==> config.mk <==
export PLATFORM = ihp-sg13g2
export DESIGN_NAME = sd_word_scheduler_flat
export DESIGN_NICKNAME = d
export VERILOG_FILES = /design/src/rtl/sd_word_scheduler_if.sv /design/src/rtl/sd_word_scheduler.sv /design/src/flat_wrapper.sv
export SDC_FILE = /design/constraint.sdc
export NUM_CORES = 1
export LEC_CHECK = 0
export ABC_AREA = 0
export BUFFER_PORTS_ARGS = -buffer_cell sg13g2_buf_2
export CORE_MARGIN = 20
export CORE_UTILIZATION = 46
export DETAILED_ROUTE_END_ITERATION = 12
export GPL_ROUTABILITY_DRIVEN = 0
export PLACE_DENSITY_LB_ADDON = 0.05
export SYNTH_ARGS = -nofsm -noshare
export SYNTH_HDL_FRONTEND = slang
export SYNTH_SLANG_ARGS = --single-unit
==> constraint.sdc <==
create_clock -name clk -period 1.6 [get_ports clk]
set_input_delay 0.16 -clock clk [delete_from_list [all_inputs] [get_ports clk]]
set_output_delay 0.16 -clock clk [all_outputs]
set_load 0.02 [all_outputs]
==> src/rtl/sd_word_scheduler_if.sv <==
// Config handshake bundle between a config source and sd_word_scheduler.
interface sd_word_scheduler_if #(
    parameter int unsigned BITWIDTH = 40,
    parameter int unsigned CNTW     = 16
);
    logic                cfg_valid;
    logic                cfg_ready;
    logic [BITWIDTH-1:0] cfg_k1;
    logic [BITWIDTH-1:0] cfg_k2;
    logic [CNTW-1:0]     cfg_n1;
    logic [CNTW-1:0]     cfg_n2;

    modport master (output cfg_valid, cfg_k1, cfg_k2, cfg_n1, cfg_n2, input cfg_ready);
    modport slave  (input cfg_valid, cfg_k1, cfg_k2, cfg_n1, cfg_n2, output cfg_ready);
endinterface

==> src/rtl/sd_word_scheduler.sv <==
// Two-word sigma-delta sequencer: alternates kin1/kin2 dwell windows per period and
// swaps double-buffered config only at period boundaries.
module sd_word_scheduler #(
    parameter int unsigned BITWIDTH   = 40,
    parameter int unsigned CNTW       = 16,
    parameter int unsigned RESET_HOLD = 4
) (
    input  logic                clk,
    input  logic                reset,
    input  logic                enable,
    sd_word_scheduler_if.slave  cfg,
    output logic [BITWIDTH-1:0] kin1,
    output logic [BITWIDTH-1:0] kin2,
    output logic                muxin1,
    output logic                sd_reset,
    output logic                period_tick,
    output logic                busy
);
    localparam logic [1:0] ST_IDLE   = 2'd0;
    localparam logic [1:0] ST_FLUSH  = 2'd1;
    localparam logic [1:0] ST_DWELL1 = 2'd2;
    localparam logic [1:0] ST_DWELL2 = 2'd3;

    logic [1:0]          state, state_d;
    logic [CNTW-1:0]     cnt, cnt_d;
    logic [CNTW-1:0]     act_n1, act_n2, sh_n1, sh_n2, n1_use, n2_use;
    logic [BITWIDTH-1:0] sh_k1, sh_k2;
    logic                pending, active_valid, ready_q;
    logic                accept, swap, new_period, tick_d;

    assign cfg.cfg_ready = ready_q;
    assign accept        = cfg.cfg_valid && ready_q;

    // Next state; a boundary edge with a pending shadow starts the new period on the new dwells.
    always_comb begin
        state_d    = state;
        cnt_d      = cnt;
        new_period = 1'b0;
        swap       = pending && ((state == ST_IDLE) || period_tick);
        n1_use     = swap ? sh_n1 : act_n1;
        n2_use     = swap ? sh_n2 : act_n2;
        if (!enable) begin
            state_d = ST_IDLE;
        end else begin
            case (state)
                ST_IDLE: begin
                    if (active_valid) begin
                        state_d = ST_FLUSH;
                        cnt_d   = CNTW'(RESET_HOLD);
                    end
                end
                ST_FLUSH: begin
                    if (cnt == CNTW'(1)) new_period = 1'b1;
                    else                 cnt_d = cnt - CNTW'(1);
                end
                ST_DWELL1: begin
                    if (cnt != CNTW'(1)) begin
                        cnt_d = cnt - CNTW'(1);
                    end else if (act_n2 == '0) begin
                        new_period = 1'b1;
                    end else begin
                        state_d = ST_DWELL2;
                        cnt_d   = act_n2;
                    end
                end
                ST_DWELL2: begin
                    if (cnt == CNTW'(1)) new_period = 1'b1;
                    else                 cnt_d = cnt - CNTW'(1);
                end
                default: state_d = ST_IDLE;
            endcase
            if (new_period) begin
                if (n1_use != '0) begin
                    state_d = ST_DWELL1;
                    cnt_d   = n1_use;
                end else begin
                    state_d = ST_DWELL2;
                    cnt_d   = n2_use;
                end
            end
        end
        tick_d = (cnt_d == CNTW'(1)) &&
                 ((state_d == ST_DWELL2) || ((state_d == ST_DWELL1) && (n2_use == '0)));
    end

    always_ff @(posedge clk or negedge reset) begin
        if (!reset) begin
            state        <= ST_IDLE;
            cnt          <= '0;
            kin1         <= '0;
            kin2         <= '0;
            act_n1       <= '0;
            act_n2       <= '0;
            sh_k1        <= '0;
            sh_k2        <= '0;
            sh_n1        <= '0;
            sh_n2        <= '0;
            pending      <= 1'b0;
            active_valid <= 1'b0;
            ready_q      <= 1'b1;
            muxin1       <= 1'b0;
            sd_reset     <= 1'b1;
            period_tick  <= 1'b0;
            busy         <= 1'b0;
        end else begin
            state       <= state_d;
            cnt         <= cnt_d;
            muxin1      <= (state_d == ST_DWELL1);
            sd_reset    <= (state_d == ST_IDLE) || (state_d == ST_FLUSH);
            busy        <= (state_d != ST_IDLE);
            period_tick <= tick_d;
            // Shadow holds normalised dwells: an all-zero period becomes a single DWELL2 cycle.
            if (accept) begin
                sh_k1   <= cfg.cfg_k1;
                sh_k2   <= cfg.cfg_k2;
                sh_n1   <= cfg.cfg_n1;
                sh_n2   <= ((cfg.cfg_n1 == '0) && (cfg.cfg_n2 == '0)) ? CNTW'(1) : cfg.cfg_n2;
                pending <= 1'b1;
                ready_q <= 1'b0;
            end else if (!pending && !ready_q) begin
                ready_q <= 1'b1;
            end
            if (swap) begin
                kin1         <= sh_k1;
                kin2         <= sh_k2;
                act_n1       <= sh_n1;
                act_n2       <= sh_n2;
                active_valid <= 1'b1;
                pending      <= 1'b0;
            end
        end
    end
endmodule

==> src/flat_wrapper.sv <==
// flat-port wrapper written by rule: the top's interface ports become plain ports
module sd_word_scheduler_flat 
#(
    parameter int unsigned BITWIDTH   = 40,
    parameter int unsigned CNTW       = 16,
    parameter int unsigned RESET_HOLD = 4
)
  (clk, reset, enable, kin1, kin2, muxin1, sd_reset, period_tick, busy, cfg_cfg_valid, cfg_cfg_k1, cfg_cfg_k2, cfg_cfg_n1, cfg_cfg_n2, cfg_cfg_ready);
  sd_word_scheduler_if #(.BITWIDTH(BITWIDTH), .CNTW(CNTW)) cfg_i ();
  input  logic clk;
  input  logic reset;
  input  logic enable;
  output logic [BITWIDTH-1:0] kin1;
  output logic [BITWIDTH-1:0] kin2;
  output logic muxin1;
  output logic sd_reset;
  output logic period_tick;
  output logic busy;
  input wire logic [$bits(cfg_i.cfg_valid)-1:0] cfg_cfg_valid;
  input wire logic [$bits(cfg_i.cfg_k1)-1:0] cfg_cfg_k1;
  input wire logic [$bits(cfg_i.cfg_k2)-1:0] cfg_cfg_k2;
  input wire logic [$bits(cfg_i.cfg_n1)-1:0] cfg_cfg_n1;
  input wire logic [$bits(cfg_i.cfg_n2)-1:0] cfg_cfg_n2;
  output wire logic [$bits(cfg_i.cfg_ready)-1:0] cfg_cfg_ready;
  assign cfg_i.cfg_valid = cfg_cfg_valid;
  assign cfg_i.cfg_k1 = cfg_cfg_k1;
  assign cfg_i.cfg_k2 = cfg_cfg_k2;
  assign cfg_i.cfg_n1 = cfg_cfg_n1;
  assign cfg_i.cfg_n2 = cfg_cfg_n2;
  assign cfg_cfg_ready = cfg_i.cfg_ready;
  sd_word_scheduler #(.BITWIDTH(BITWIDTH), .CNTW(CNTW), .RESET_HOLD(RESET_HOLD)) u_core (.clk(clk), .reset(reset), .enable(enable), .cfg(cfg_i), .kin1(kin1), .kin2(kin2), .muxin1(muxin1), .sd_reset(sd_reset), .period_tick(period_tick), .busy(busy));
endmodule
==> impl_metrics.env, run 1 <==
export IMPL_overflow=0
export IMPL_post_route_period_util_pct=108.3
export IMPL_maxCapViolCount=0
export IMPL_reg2reg_depth=10
export IMPL_die_h_um=244.4
export IMPL_r2r_start="u_core.state[1]"
export IMPL_crit_chain="nor2_1 -> o21ai_1 -> buf_8 -> buf_4 -> mux2_1 -> a21o_1 -> a221oi_1 -> nand3_1 -> or4_1 -> nor4_2"
export IMPL_die_width_um=244.4
export IMPL_rr_endpoint="u_core.period_tick"
export IMPL_worstHoldStart="cfg_cfg_k1[5]"
export IMPL_pwr_share_clk_pct=21.0
export IMPL_final_cell_mix="246 x dfrbpq_1, 238 x buf_2, 227 x mux2_1, 200 x buf_1, 34 x buf_16"
export IMPL_postCtsHoldBufs=0
export IMPL_internal_power_w=0.01891
export IMPL_cp_top_family="simple AND/OR/NAND/NOR gates"
export IMPL_insertedDiodeCount=0
export IMPL_drc_errors=0
export IMPL_final_antenna_net_count=0
export IMPL_whs_path_depth=2
export IMPL_areaGrowthSynthToFinish_pct=27.78
export IMPL_first_global_vias=8430
export IMPL_synth_cell_area_um2=19210
export IMPL_grt_pass1_wl_um=62190
export IMPL_final_util_pct=60.06
export IMPL_well_tap_count=0
export IMPL_via_count=7526
export IMPL_yosysSeqAreaShare_pct=63.50
export IMPL_worst_path_buf_inv=2
export IMPL_detailed_place_hpwl_um=33860
export IMPL_dr_pass1_iters=4
export IMPL_start_util_pct=47.01
export IMPL_clock_skew_ns=0.01194
export IMPL_drv_fanout=0
export IMPL_grt_usage_pct=9.231
export IMPL_first_iter_violations=385
export IMPL_regToRegSetupSlack_ns=-0.13
export IMPL_hold_ws_ns=0.05809
export IMPL_synthCells=767
export IMPL_worstSetupEndpointType="flop"
export IMPL_wl_um=41680
export IMPL_required_ns=1.76
export IMPL_grt_setup_unrepaired="yes"
export IMPL_ir_worst_vdd_v=0.01294
export IMPL_relSlewSlack_pct=89.43
export IMPL_status="complete, but fails checks"
export IMPL_switchingPower_w=0.005733
export IMPL_pre_cts_slack_ns=-0.1206
export IMPL_vias_per_cell=6.179
export IMPL_dieArea_um2=59710
export IMPL_period_minus_slack_ns=1.734
export IMPL_hold_class="input port to flop"
export IMPL_fin_total_pwr_w=0.02465
export IMPL_nNetsFinal=1334
export IMPL_violations="setup timing"
export IMPL_coreArea_um2=40870
export IMPL_holdPathEnd="u_core.sh_k1[5]"
export IMPL_final_cells=1218
export IMPL_cp_start_kind="flop"
export IMPL_worstPathArrival_ns=1.89
export IMPL_placed_cells=1164
export IMPL_clk_latency_ns=0.30
export IMPL_p_seq_share_pct=54.1
export IMPL_io_pins=201
export IMPL_rows=53
export IMPL_clk_pin_slew_worst_paths_ns=0.03
export IMPL_routedWlPerCell_um=34.22
export IMPL_drv_slew=0
export IMPL_numCtsBuffers=41
export IMPL_synth_distinct_cells=36
export IMPL_cp_slowest_stage_delay_ns=0.23
export IMPL_critical_path_class="flop to flop"
export IMPL_yosysWarnings=1
export IMPL_cts_root_buf="buf_8"
export IMPL_numPortBuffers=200
export IMPL_htreeDepth=3
export IMPL_layout_drive_gt1_share_pct=26.77
export IMPL_p_sw_share_pct=23.26
export IMPL_cts_max_path_buffers=3
export IMPL_cellPowerDensity_nw_per_um2=1004
export IMPL_leakagePower_nw=1218
export IMPL_comb_power_share_pct=24.9
export IMPL_final_common_cell="dfrbpq_1"
export IMPL_ys_seq_elements=249
export IMPL_critPathMaxFanout=6
export IMPL_fin_ws_ns=-0.1336
export IMPL_grt_max_degree=9
export IMPL_avgSynthCellArea_um2=25.05
export IMPL_critPathSlowestCell="or4_1"
export IMPL_cts_tree="built"
export IMPL_tightest_slew_ns=0.2650
export IMPL_synth_nets=883
export IMPL_hold_violations=0
export IMPL_setup_viol_count_final=1
export IMPL_grt_antenna_before_repair=0
export IMPL_clock_sinks=249
export IMPL_fmax_mhz=576.8
-- routing by layer --
| layer | track usage (%) | wire, um | vias to the layer above |
|---|---|---|---|
| Metal5 | 0 | 0 | - |
| Metal4 | 0.2215 | 911 | 0 |
| Metal3 | 15.50 | 19260 | 121 |
| Metal2 | 21.84 | 21500 | 3510 |
| Metal1 | - | - | 3895 |
-- how the worst max path moves through the flow --
| stage | cells past startpoint | slack, ns | endpoint | startpoint |
|---|---|---|---|---|
| global placement | 9 | -0.08 | u_core.kin2[32] | u_core.state[1] |
| finish | 10 | -0.13 | u_core.period_tick | u_core.state[1] |
| CTS | 10 | -0.08 | u_core.period_tick | u_core.state[1] |
| detailed placement | 10 | -0.12 | u_core.period_tick | u_core.cnt[0] |
| global route | 10 | -0.20 | u_core.period_tick | u_core.state[1] |
| floorplan | 9 | -0.13 | u_core.period_tick | u_core.cnt[1] |
-- final cells by class --
class	count	area, um^2
clock buffers	42	1709
multi-input cells	452	6563
fillers	1995	16320
clock inverters	1	5.443
flip-flops and latches	249	12200
repair buffers	457	3972
inverters	17	94.35
-- power by group through the flow --
stage	logic, W	clock network (W)	registers (W)
floorplan	0.00307	0	0.0136
global placement	0.00593	0	0.0133
detailed placement	0.00604	0	0.0134
CTS	0.00609	0.00523	0.0133
global route	0.00661	0.00545	0.0136
finish	0.00613	0.00518	0.0133
-- kinds of logic (layout without fill, tap and decap cells) --
family | Yosys count | count (layout) | synth area share, %
compound gates | 72 | 72 | 3.975
xor+xnor | 5 | 5 | 0.3778
buf+inv | 66 | 517 | 2.966
flops | 249 | 249 | 63.50
mux | 228 | 228 | 21.53
simple gates | 147 | 147 | 7.650
-- repair_timing --
action,in CTS,in global routing
endpoints found under the setup margin,19,55
endpoints found under the hold margin,0,0
gates resized for setup,13,29
pin swaps,6,15
setup buffers,4,9
-- registers in the layout (all words and copies together) (netlist names), 2 cells and up --
signal	cells
u_core.sh_n2	16
u_core.act_n2	16
u_core.state	2
u_core.sh_k1	40
u_core.cnt	16
u_core.sh_k2	40
u_core.act_n1	16
u_core.kin1	40
u_core.kin2	40
u_core.sh_n1	16
-- metrics by stage --
step	TNS [ns]	cell area [um^2]
floorplan	-0.1325	19220
global placement	-0.9804	22550
detailed placement	-1.515	22550
CTS	-0.08133	24370
global route	-0.2224	24550
finish	-0.1336	24550
-- cells in the mapped netlist (all sizes together) --
master / instances / area share (%)
a22oi: 8 / 0.45
nand2b: 8 / 0.38
buf: 49 / 2.5
or2: 13 / 0.62
nor2b: 5 / 0.24
nand3: 12 / 0.57
or3: 5 / 0.34
a21oi: 18 / 0.85
dfrbpq: 249 / 63
or4: 8 / 0.61
mux2: 228 / 22
nor4: 24 / 1.5
and3: 5 / 0.33
and2: 7 / 0.33
a221oi: 11 / 0.83
xor2: 1 / 0.076
nand4: 7 / 0.40
nor2: 18 / 0.70
inv: 17 / 0.49
xnor2: 4 / 0.30
a21o: 10 / 0.66
nand3b: 2 / 0.13
nand2: 15 / 0.57
nor3: 14 / 0.66
o21ai: 25 / 1.2
and4: 4 / 0.30
Power figures use the tool's default switching activity.
==> inputs of run 2 (changes only) <==
--- a/config.mk
+++ b/config.mk
@@ -5,7 +5,7 @@
 export SDC_FILE = /design/constraint.sdc
 export NUM_CORES = 1
 export LEC_CHECK = 0
-export ABC_AREA = 0
+export ABC_AREA = 1
 export BUFFER_PORTS_ARGS = -buffer_cell sg13g2_buf_2
 export CORE_MARGIN = 20
 export CORE_UTILIZATION = 46
==> run 2 against run 1 <==
The flow still finishes with violations (setup timing). Fmax down 3.6%. Non-clock buffer count down 22. Power down 2.4%.
==> impl_metrics.env, run 2 <==
export IMPL_coreArea_um2=42230
export IMPL_synth_nets=1186
export IMPL_setup_viol_count_final=15
export IMPL_overflow=0
export IMPL_grt_usage_pct=8.940
export IMPL_areaGrowthSynthToFinish_pct=26.95
export IMPL_pwr_share_clk_pct=21.7
export IMPL_ys_seq_elements=249
export IMPL_synthFlopType="dfrbpq_1"
export IMPL_drv_fanout=0
export IMPL_relSlewSlack_pct=86.63
export IMPL_yosys_top_cells_area="dfrbpq_1 62%, mux2_1 7.7%, a21oi_1 5.9%"
export IMPL_synth_distinct_cells=28
export IMPL_first_iter_violations=322
export IMPL_cp_slowest_stage_delay_ns=0.18
export IMPL_synth_commonest_cells="249 x dfrbpq_1, 157 x nor2_1, 128 x a21oi_1"
export IMPL_final_cell_mix="248 x dfrbpq_1, 236 x buf_2, 178 x buf_1, 152 x nor2_1, 117 x inv_1"
export IMPL_critical_path_class="flop to flop"
export IMPL_switchingPower_w=0.005851
export IMPL_clk_pin_slew_worst_paths_ns=0.03
export IMPL_yosysTopAreaCellShare_pct=61.86
export IMPL_start_util_pct=46.70
export IMPL_synth_cell_area_um2=19720
export IMPL_nNetsFinal=1612
export IMPL_die_width_um=247.0
export IMPL_hold_class="input port to flop"
export IMPL_cts_root_buf="buf_8"
export IMPL_worstPathArrival_ns=1.97
export IMPL_die_h_um=247.0
export IMPL_numCtsBuffers=41
export IMPL_critPathSlowestCell="dfrbpq_1"
export IMPL_post_route_period_util_pct=112.4
export IMPL_vias_per_cell=5.612
export IMPL_ir_worst_vdd_v=0.01485
export IMPL_setup_tns_ns=-1.065
export IMPL_worstSetupEndpointType="flop"
export IMPL_cts_max_path_buffers=3
export IMPL_synthCells=1070
export IMPL_htreeDepth=3
export IMPL_synth_most_common_cell="dfrbpq_1"
export IMPL_layout_drive_gt1_share_pct=25.67
export IMPL_leakagePower_nw=1255
export IMPL_yosysTopAreaCell="dfrbpq_1"
export IMPL_maxCapViolCount=0
export IMPL_status="complete, but fails checks"
export IMPL_violations="setup timing"
export IMPL_crit_chain="nor2_2 -> nor2b_2 -> nor2b_2 -> buf_8 -> buf_2 -> nor2_2 -> nor2_2 -> nor2_2 -> nand2_2 -> nor2_2 -> buf_8 -> nand2_2 -> nor2_2 -> o21ai_1 -> nand2_1 -> a21oi_2 -> nand3_1 -> nor3_2"
export IMPL_cpMostUsedCell="nor2_2"
export IMPL_well_tap_count=0
export IMPL_fin_area_um2=25030
export IMPL_metal2Wirelength_um=21550
export IMPL_fin_ws_ns=-0.1990
export IMPL_avgSynthCellArea_um2=18.43
export IMPL_dr_pass1_iters=4
export IMPL_io_pins=201
export IMPL_insertedDiodeCount=0
export IMPL_wl_metal4_um=652
export IMPL_period_minus_slack_ns=1.799
export IMPL_worst_path_buf_inv=3
export IMPL_critPathMaxFanout=8
export IMPL_final_common_cell="dfrbpq_1"
export IMPL_top_layer="Metal4"
export IMPL_tightest_slew_ns=0.3352
export IMPL_drc_errors=0
export IMPL_cp_top_family="simple AND/OR/NAND/NOR gates"
export IMPL_detailed_place_hpwl_um=32840
export IMPL_cp_start_kind="flop"
export IMPL_postCtsHoldBufs=0
export IMPL_first_global_vias=9252
export IMPL_cts_tree="built"
export IMPL_p_sw_share_pct=24.31
export IMPL_required_ns=1.77
export IMPL_grt_antenna_before_repair=0
export IMPL_cellPowerDensity_nw_per_um2=961.4
export IMPL_wl_um=41210
export IMPL_dr_wl_metal3_um=19000
export IMPL_grt_setup_unrepaired="yes"
export IMPL_grt_max_degree=9
export IMPL_internal_power_w=0.01822
export IMPL_fmax_mhz=555.9
export IMPL_numPortBuffers=200
export IMPL_yosysSeqAreaShare_pct=61.86
export IMPL_routedWlPerCell_um=27.54
export IMPL_yosysWarnings=1
export IMPL_dieArea_um2=61030
export IMPL_clk_latency_ns=0.30
export IMPL_p_seq_share_pct=53.9
export IMPL_clock_skew_ns=0.01165
export IMPL_final_util_pct=59.28
export IMPL_rows=54
export IMPL_clock_sinks=249
export IMPL_grt_pass1_wl_um=63600
export IMPL_hold_ws_ns=0.04624
export IMPL_final_antenna_net_count=0
export IMPL_comb_power_share_pct=24.5
export IMPL_placed_area_um2=22890
export IMPL_drv_slew=0
export IMPL_via_count=8395
export IMPL_hold_violations=0
==> run 2: path summary, 6_finish.rpt <==
| path | start | endpoint | slack, ns | depth (start not counted) |
|---|---|---|---|---|
| setup / recovery | u_core.state[1] | u_core.period_tick | -0.20 | 18 |
| hold / removal | cfg_cfg_k2[0] | u_core.sh_k2[0] | 0.05 | 3 |
| setup reg to reg | u_core.state[1] | u_core.period_tick | -0.20 | 18 |
| hold reg to reg | u_core.sh_k1[9] | u_core.kin1[9] | 0.28 | 2 |
| max in group asynchronous | reset | u_core.kin2[17] | 0.77 | 5 |
| min in group asynchronous | reset | u_core.kin1[19] | 0.27 | 2 |
==> run 2: power groups by stage <==
stage / combinational, W / sequential, W / clock (W)
2_1_floorplan: 0.00306 / 0.0133 / 0
6_report: 0.00589 / 0.0130 / 0.00521
5_1_grt: 0.00654 / 0.0132 / 0.00549
3_3_place_gp: 0.00562 / 0.0130 / 0
4_1_cts: 0.00585 / 0.0130 / 0.00526
3_5_place_dp: 0.00568 / 0.0130 / 0
==> run 2: kinds of logic after synthesis <==
logic type             synth area share [%]
AO/OA/AOI/OAI                         8.601
XOR/XNOR                             0.5153
buffers and inverters                 6.266
flip-flops                            61.86
multiplexers                          7.729
AND/OR/NAND/NOR                       15.03
==> run 2: final cells by class <==
class | count | area (um^2)
Inverter | 126 | 718.5
Clock inverter | 1 | 5.443
Timing Repair Buffer | 435 | 3905
Sequential cell | 249 | 12200
Multi-Input combinational cell | 643 | 6496
Clock buffer | 42 | 1709
Fill cell | 2200 | 17200
==> run 2: timing repair <==
item / 4_1_cts / 5_1_grt
endpoints found under the setup margin: 25 / 35
gates resized for setup: 42 / 41
cloned: 0 / 0
pin swaps: 20 / 15
setup buffers: 16 / 6
hold endpoints to repair: 0 / 0
==> run 2: routing by layer <==
layer	vias to the layer above	global-route usage [%]
Metal2	3733	21.63
Metal3	113	14.78
Metal4	0	0.06417
Metal5	-	0
Metal1	4549	-
==> run 2: worst reg2reg max path: cells and delay by family (launching register included) <==
family	cells	stage delay [ns]
buffers and inverters	3	0.32
and+or+nand+nor	13	0.92
DFF	1	0.18
AOI/OAI and AO/OA	2	0.26
==> run 2: stage by stage <==
stage / total power [W] / setup WS [ns] / std cells
after global routing: 0.02520 / -0.3151 / 1496
after detailed placement: 0.01873 / -0.1897 / 1437
after floorplan: 0.01633 / -0.02571 / 1070
after CTS: 0.02410 / -0.1627 / 1494
after global placement: 0.01866 / -0.1665 / 1435
final: 0.02407 / -0.1990 / 1496
==> inputs of run 3 (changes only) <==
--- a/config.mk
+++ b/config.mk
@@ -8,7 +8,7 @@
 export ABC_AREA = 1
 export BUFFER_PORTS_ARGS = -buffer_cell sg13g2_buf_2
 export CORE_MARGIN = 20
-export CORE_UTILIZATION = 46
+export CORE_UTILIZATION = 50
 export DETAILED_ROUTE_END_ITERATION = 12
 export GPL_ROUTABILITY_DRIVEN = 0
 export PLACE_DENSITY_LB_ADDON = 0.05
==> run 3 against run 2 <==
Highest routed layer unchanged. Critical path type unchanged. Sequential power is essentially flat. Clock-buffer cell count is the same. Design area grew 0.47%. Critical endpoint is now u_core.cnt[0]. Fmax grew 2.2%. Clock power is essentially flat. The run still ends with setup timing unresolved.
==> impl_metrics.env, run 3 (synthesis results as in run 2) <==
export IMPL_critical_path_class="flop to flop"
export IMPL_via_count=8366
export IMPL_hold_class="input port to flop"
export IMPL_drc_errors=0
export IMPL_dr_pass1_iters=4
export IMPL_first_iter_violations=307
export IMPL_final_cell_mix="248 x dfrbpq_1, 230 x buf_2, 179 x buf_1, 149 x nor2_1, 117 x inv_1"
export IMPL_cp_start_kind="flop"
export IMPL_drv_slew=0
export IMPL_nNetsFinal=1610
export IMPL_setup_viol_count_final=16
export IMPL_postCtsHoldBufs=0
export IMPL_clock_sinks=249
export IMPL_routedWlPerCell_um=26.94
export IMPL_fin_ws_ns=-0.1606
export IMPL_final_antenna_net_count=0
export IMPL_post_route_period_util_pct=110.0
export IMPL_grt_antenna_before_repair=0
export IMPL_io_pins=201
export IMPL_final_cells=1494
export IMPL_wl_um=40250
export IMPL_required_ns=1.76
export IMPL_areaGrowthSynthToFinish_pct=27.55
export IMPL_numPortBuffers=200
export IMPL_relSlewSlack_pct=86.71
export IMPL_well_tap_count=0
export IMPL_start_util_pct=51.60
export IMPL_die_h_um=238.6
export IMPL_cts_root_buf="buf_8"
export IMPL_worstPathArrival_ns=1.92
export IMPL_critPathMaxFanout=7
export IMPL_detailed_place_hpwl_um=31950
export IMPL_reg2reg_depth=21
export IMPL_drv_fanout=0
export IMPL_grt_pass1_wl_um=61470
export IMPL_fin_area_um2=25150
export IMPL_status="complete, but fails checks"
export IMPL_tightest_slew_ns=0.3332
export IMPL_overflow=0
export IMPL_clock_skew_ns=0.007401
export IMPL_layout_drive_gt1_share_pct=26.77
export IMPL_cts_tree="built"
export IMPL_period_minus_slack_ns=1.761
export IMPL_vias_per_cell=5.600
export IMPL_rows=51
export IMPL_grt_setup_unrepaired="yes"
export IMPL_clk_pin_slew_worst_paths_ns=0.03
export IMPL_hold_violations=0
export IMPL_cts_max_path_buffers=3
export IMPL_clk_latency_ns=0.29
export IMPL_grt_usage_pct=9.158
export IMPL_htreeDepth=3
export IMPL_first_global_vias=9052
export IMPL_cellPowerDensity_nw_per_um2=962.1
export IMPL_whs_path_depth=3
export IMPL_insertedDiodeCount=0
export IMPL_final_common_cell="dfrbpq_1"
export IMPL_placed_area_um2=22710
export IMPL_worstSetupEndpointType="flop"
export IMPL_maxCapViolCount=0
export IMPL_grt_max_degree=9
export IMPL_violations="setup timing"
export IMPL_fmax_mhz=568.0
export IMPL_dieArea_um2=56930
export IMPL_ir_worst_vdd_v=0.01922
export IMPL_coreArea_um2=38220
export IMPL_setup_tns_ns=-1.215
export IMPL_numCtsBuffers=41
export IMPL_die_width_um=238.6
export IMPL_leakagePower_nw=1002
export IMPL_final_util_pct=65.81
export IMPL_placed_cells=1428
[run 3: cell types whose count changed in the layout (fill, tap and decap cells not counted), sizes merged]
cell and delta:
buf -2
[run 3: final timing paths]
check | startpoint | endpoint | slack [ns]
hold reg to reg | u_core.sh_k1[17] | u_core.sh_k1[17] | 0.29
setup / recovery | u_core.period_tick | u_core.cnt[0] | -0.16
min in group asynchronous | reset | u_core.sh_k1[15] | 0.12
setup reg to reg | u_core.period_tick | u_core.cnt[0] | -0.16
max in group asynchronous | reset | u_core.kin2[14] | 0.89
hold / removal | cfg_cfg_k1[23] | u_core.sh_k1[23] | 0.05
[run 3: layout make-up]
type	instances	area, um^2
fillers	1868	13070
flip-flops and latches	249	12200
multi-input cells	643	6565
repair buffers	433	3954
clock buffers	42	1709
inverters	126	718.5
clock inverters	1	5.443
[run 3: per-stage QoR]
stage	power (W)	setup WS, ns	hold WS, ns
after floorplan	0.01633	-0.02571	0.2570
after global placement	0.01853	-0.1397	0.2790
final	0.02420	-0.1606	0.04669
after detailed placement	0.01865	-0.2209	0.2799
after CTS	0.02412	-0.1473	0.02508
after global routing	0.02527	-0.2990	0.01856
[run 3: worst max-delay path, cell delays in order, from the launching register on]
cell and delay [ns]:
dfrbpq_2 0.18, inv_2 0.02, nor2b_2 0.12, nor2b_2 0.06, buf_8 0.09, buf_16 0.08
buf_8 0.07, nand2_2 0.03, nand2_2 0.06, nor2_2 0.06, nand2_2 0.05, nor2_2 0.10
buf_8 0.10, nand3_1 0.07, nand2_1 0.06, nand2_2 0.06, buf_1 0.08, buf_1 0.06
buf_1 0.06, buf_1 0.07, buf_2 0.07, o21ai_1 0.04
[run 3: where the power goes]
| group | switching (W) | total [W] | internal [W] |
|---|---|---|---|
| clock network | 0.00177 | 0.00518 | 0.00341 |
| logic | 0.00328 | 0.00605 | 0.00277 |
| registers | 0.000824 | 0.0130 | 0.0121 |
[run 3: routing by layer]
metal   wire, um  part of all wire [%]  up-vias  track usage [%]
Metal1         -                     -     4532                -
Metal4       428                   1.1        0                0
Metal2     21430                    53     3744            22.16
Metal3     18400                    46       90            15.18
Metal5         0                     0        -                0
[run 3: timing repair]
| item | 4_1_cts | 5_1_grt |
|---|---|---|
| gates resized for setup | 54 | 64 |
| pin swaps | 17 | 15 |
| setup buffers | 20 | 11 |
| endpoints found under the setup margin | 28 | 45 |
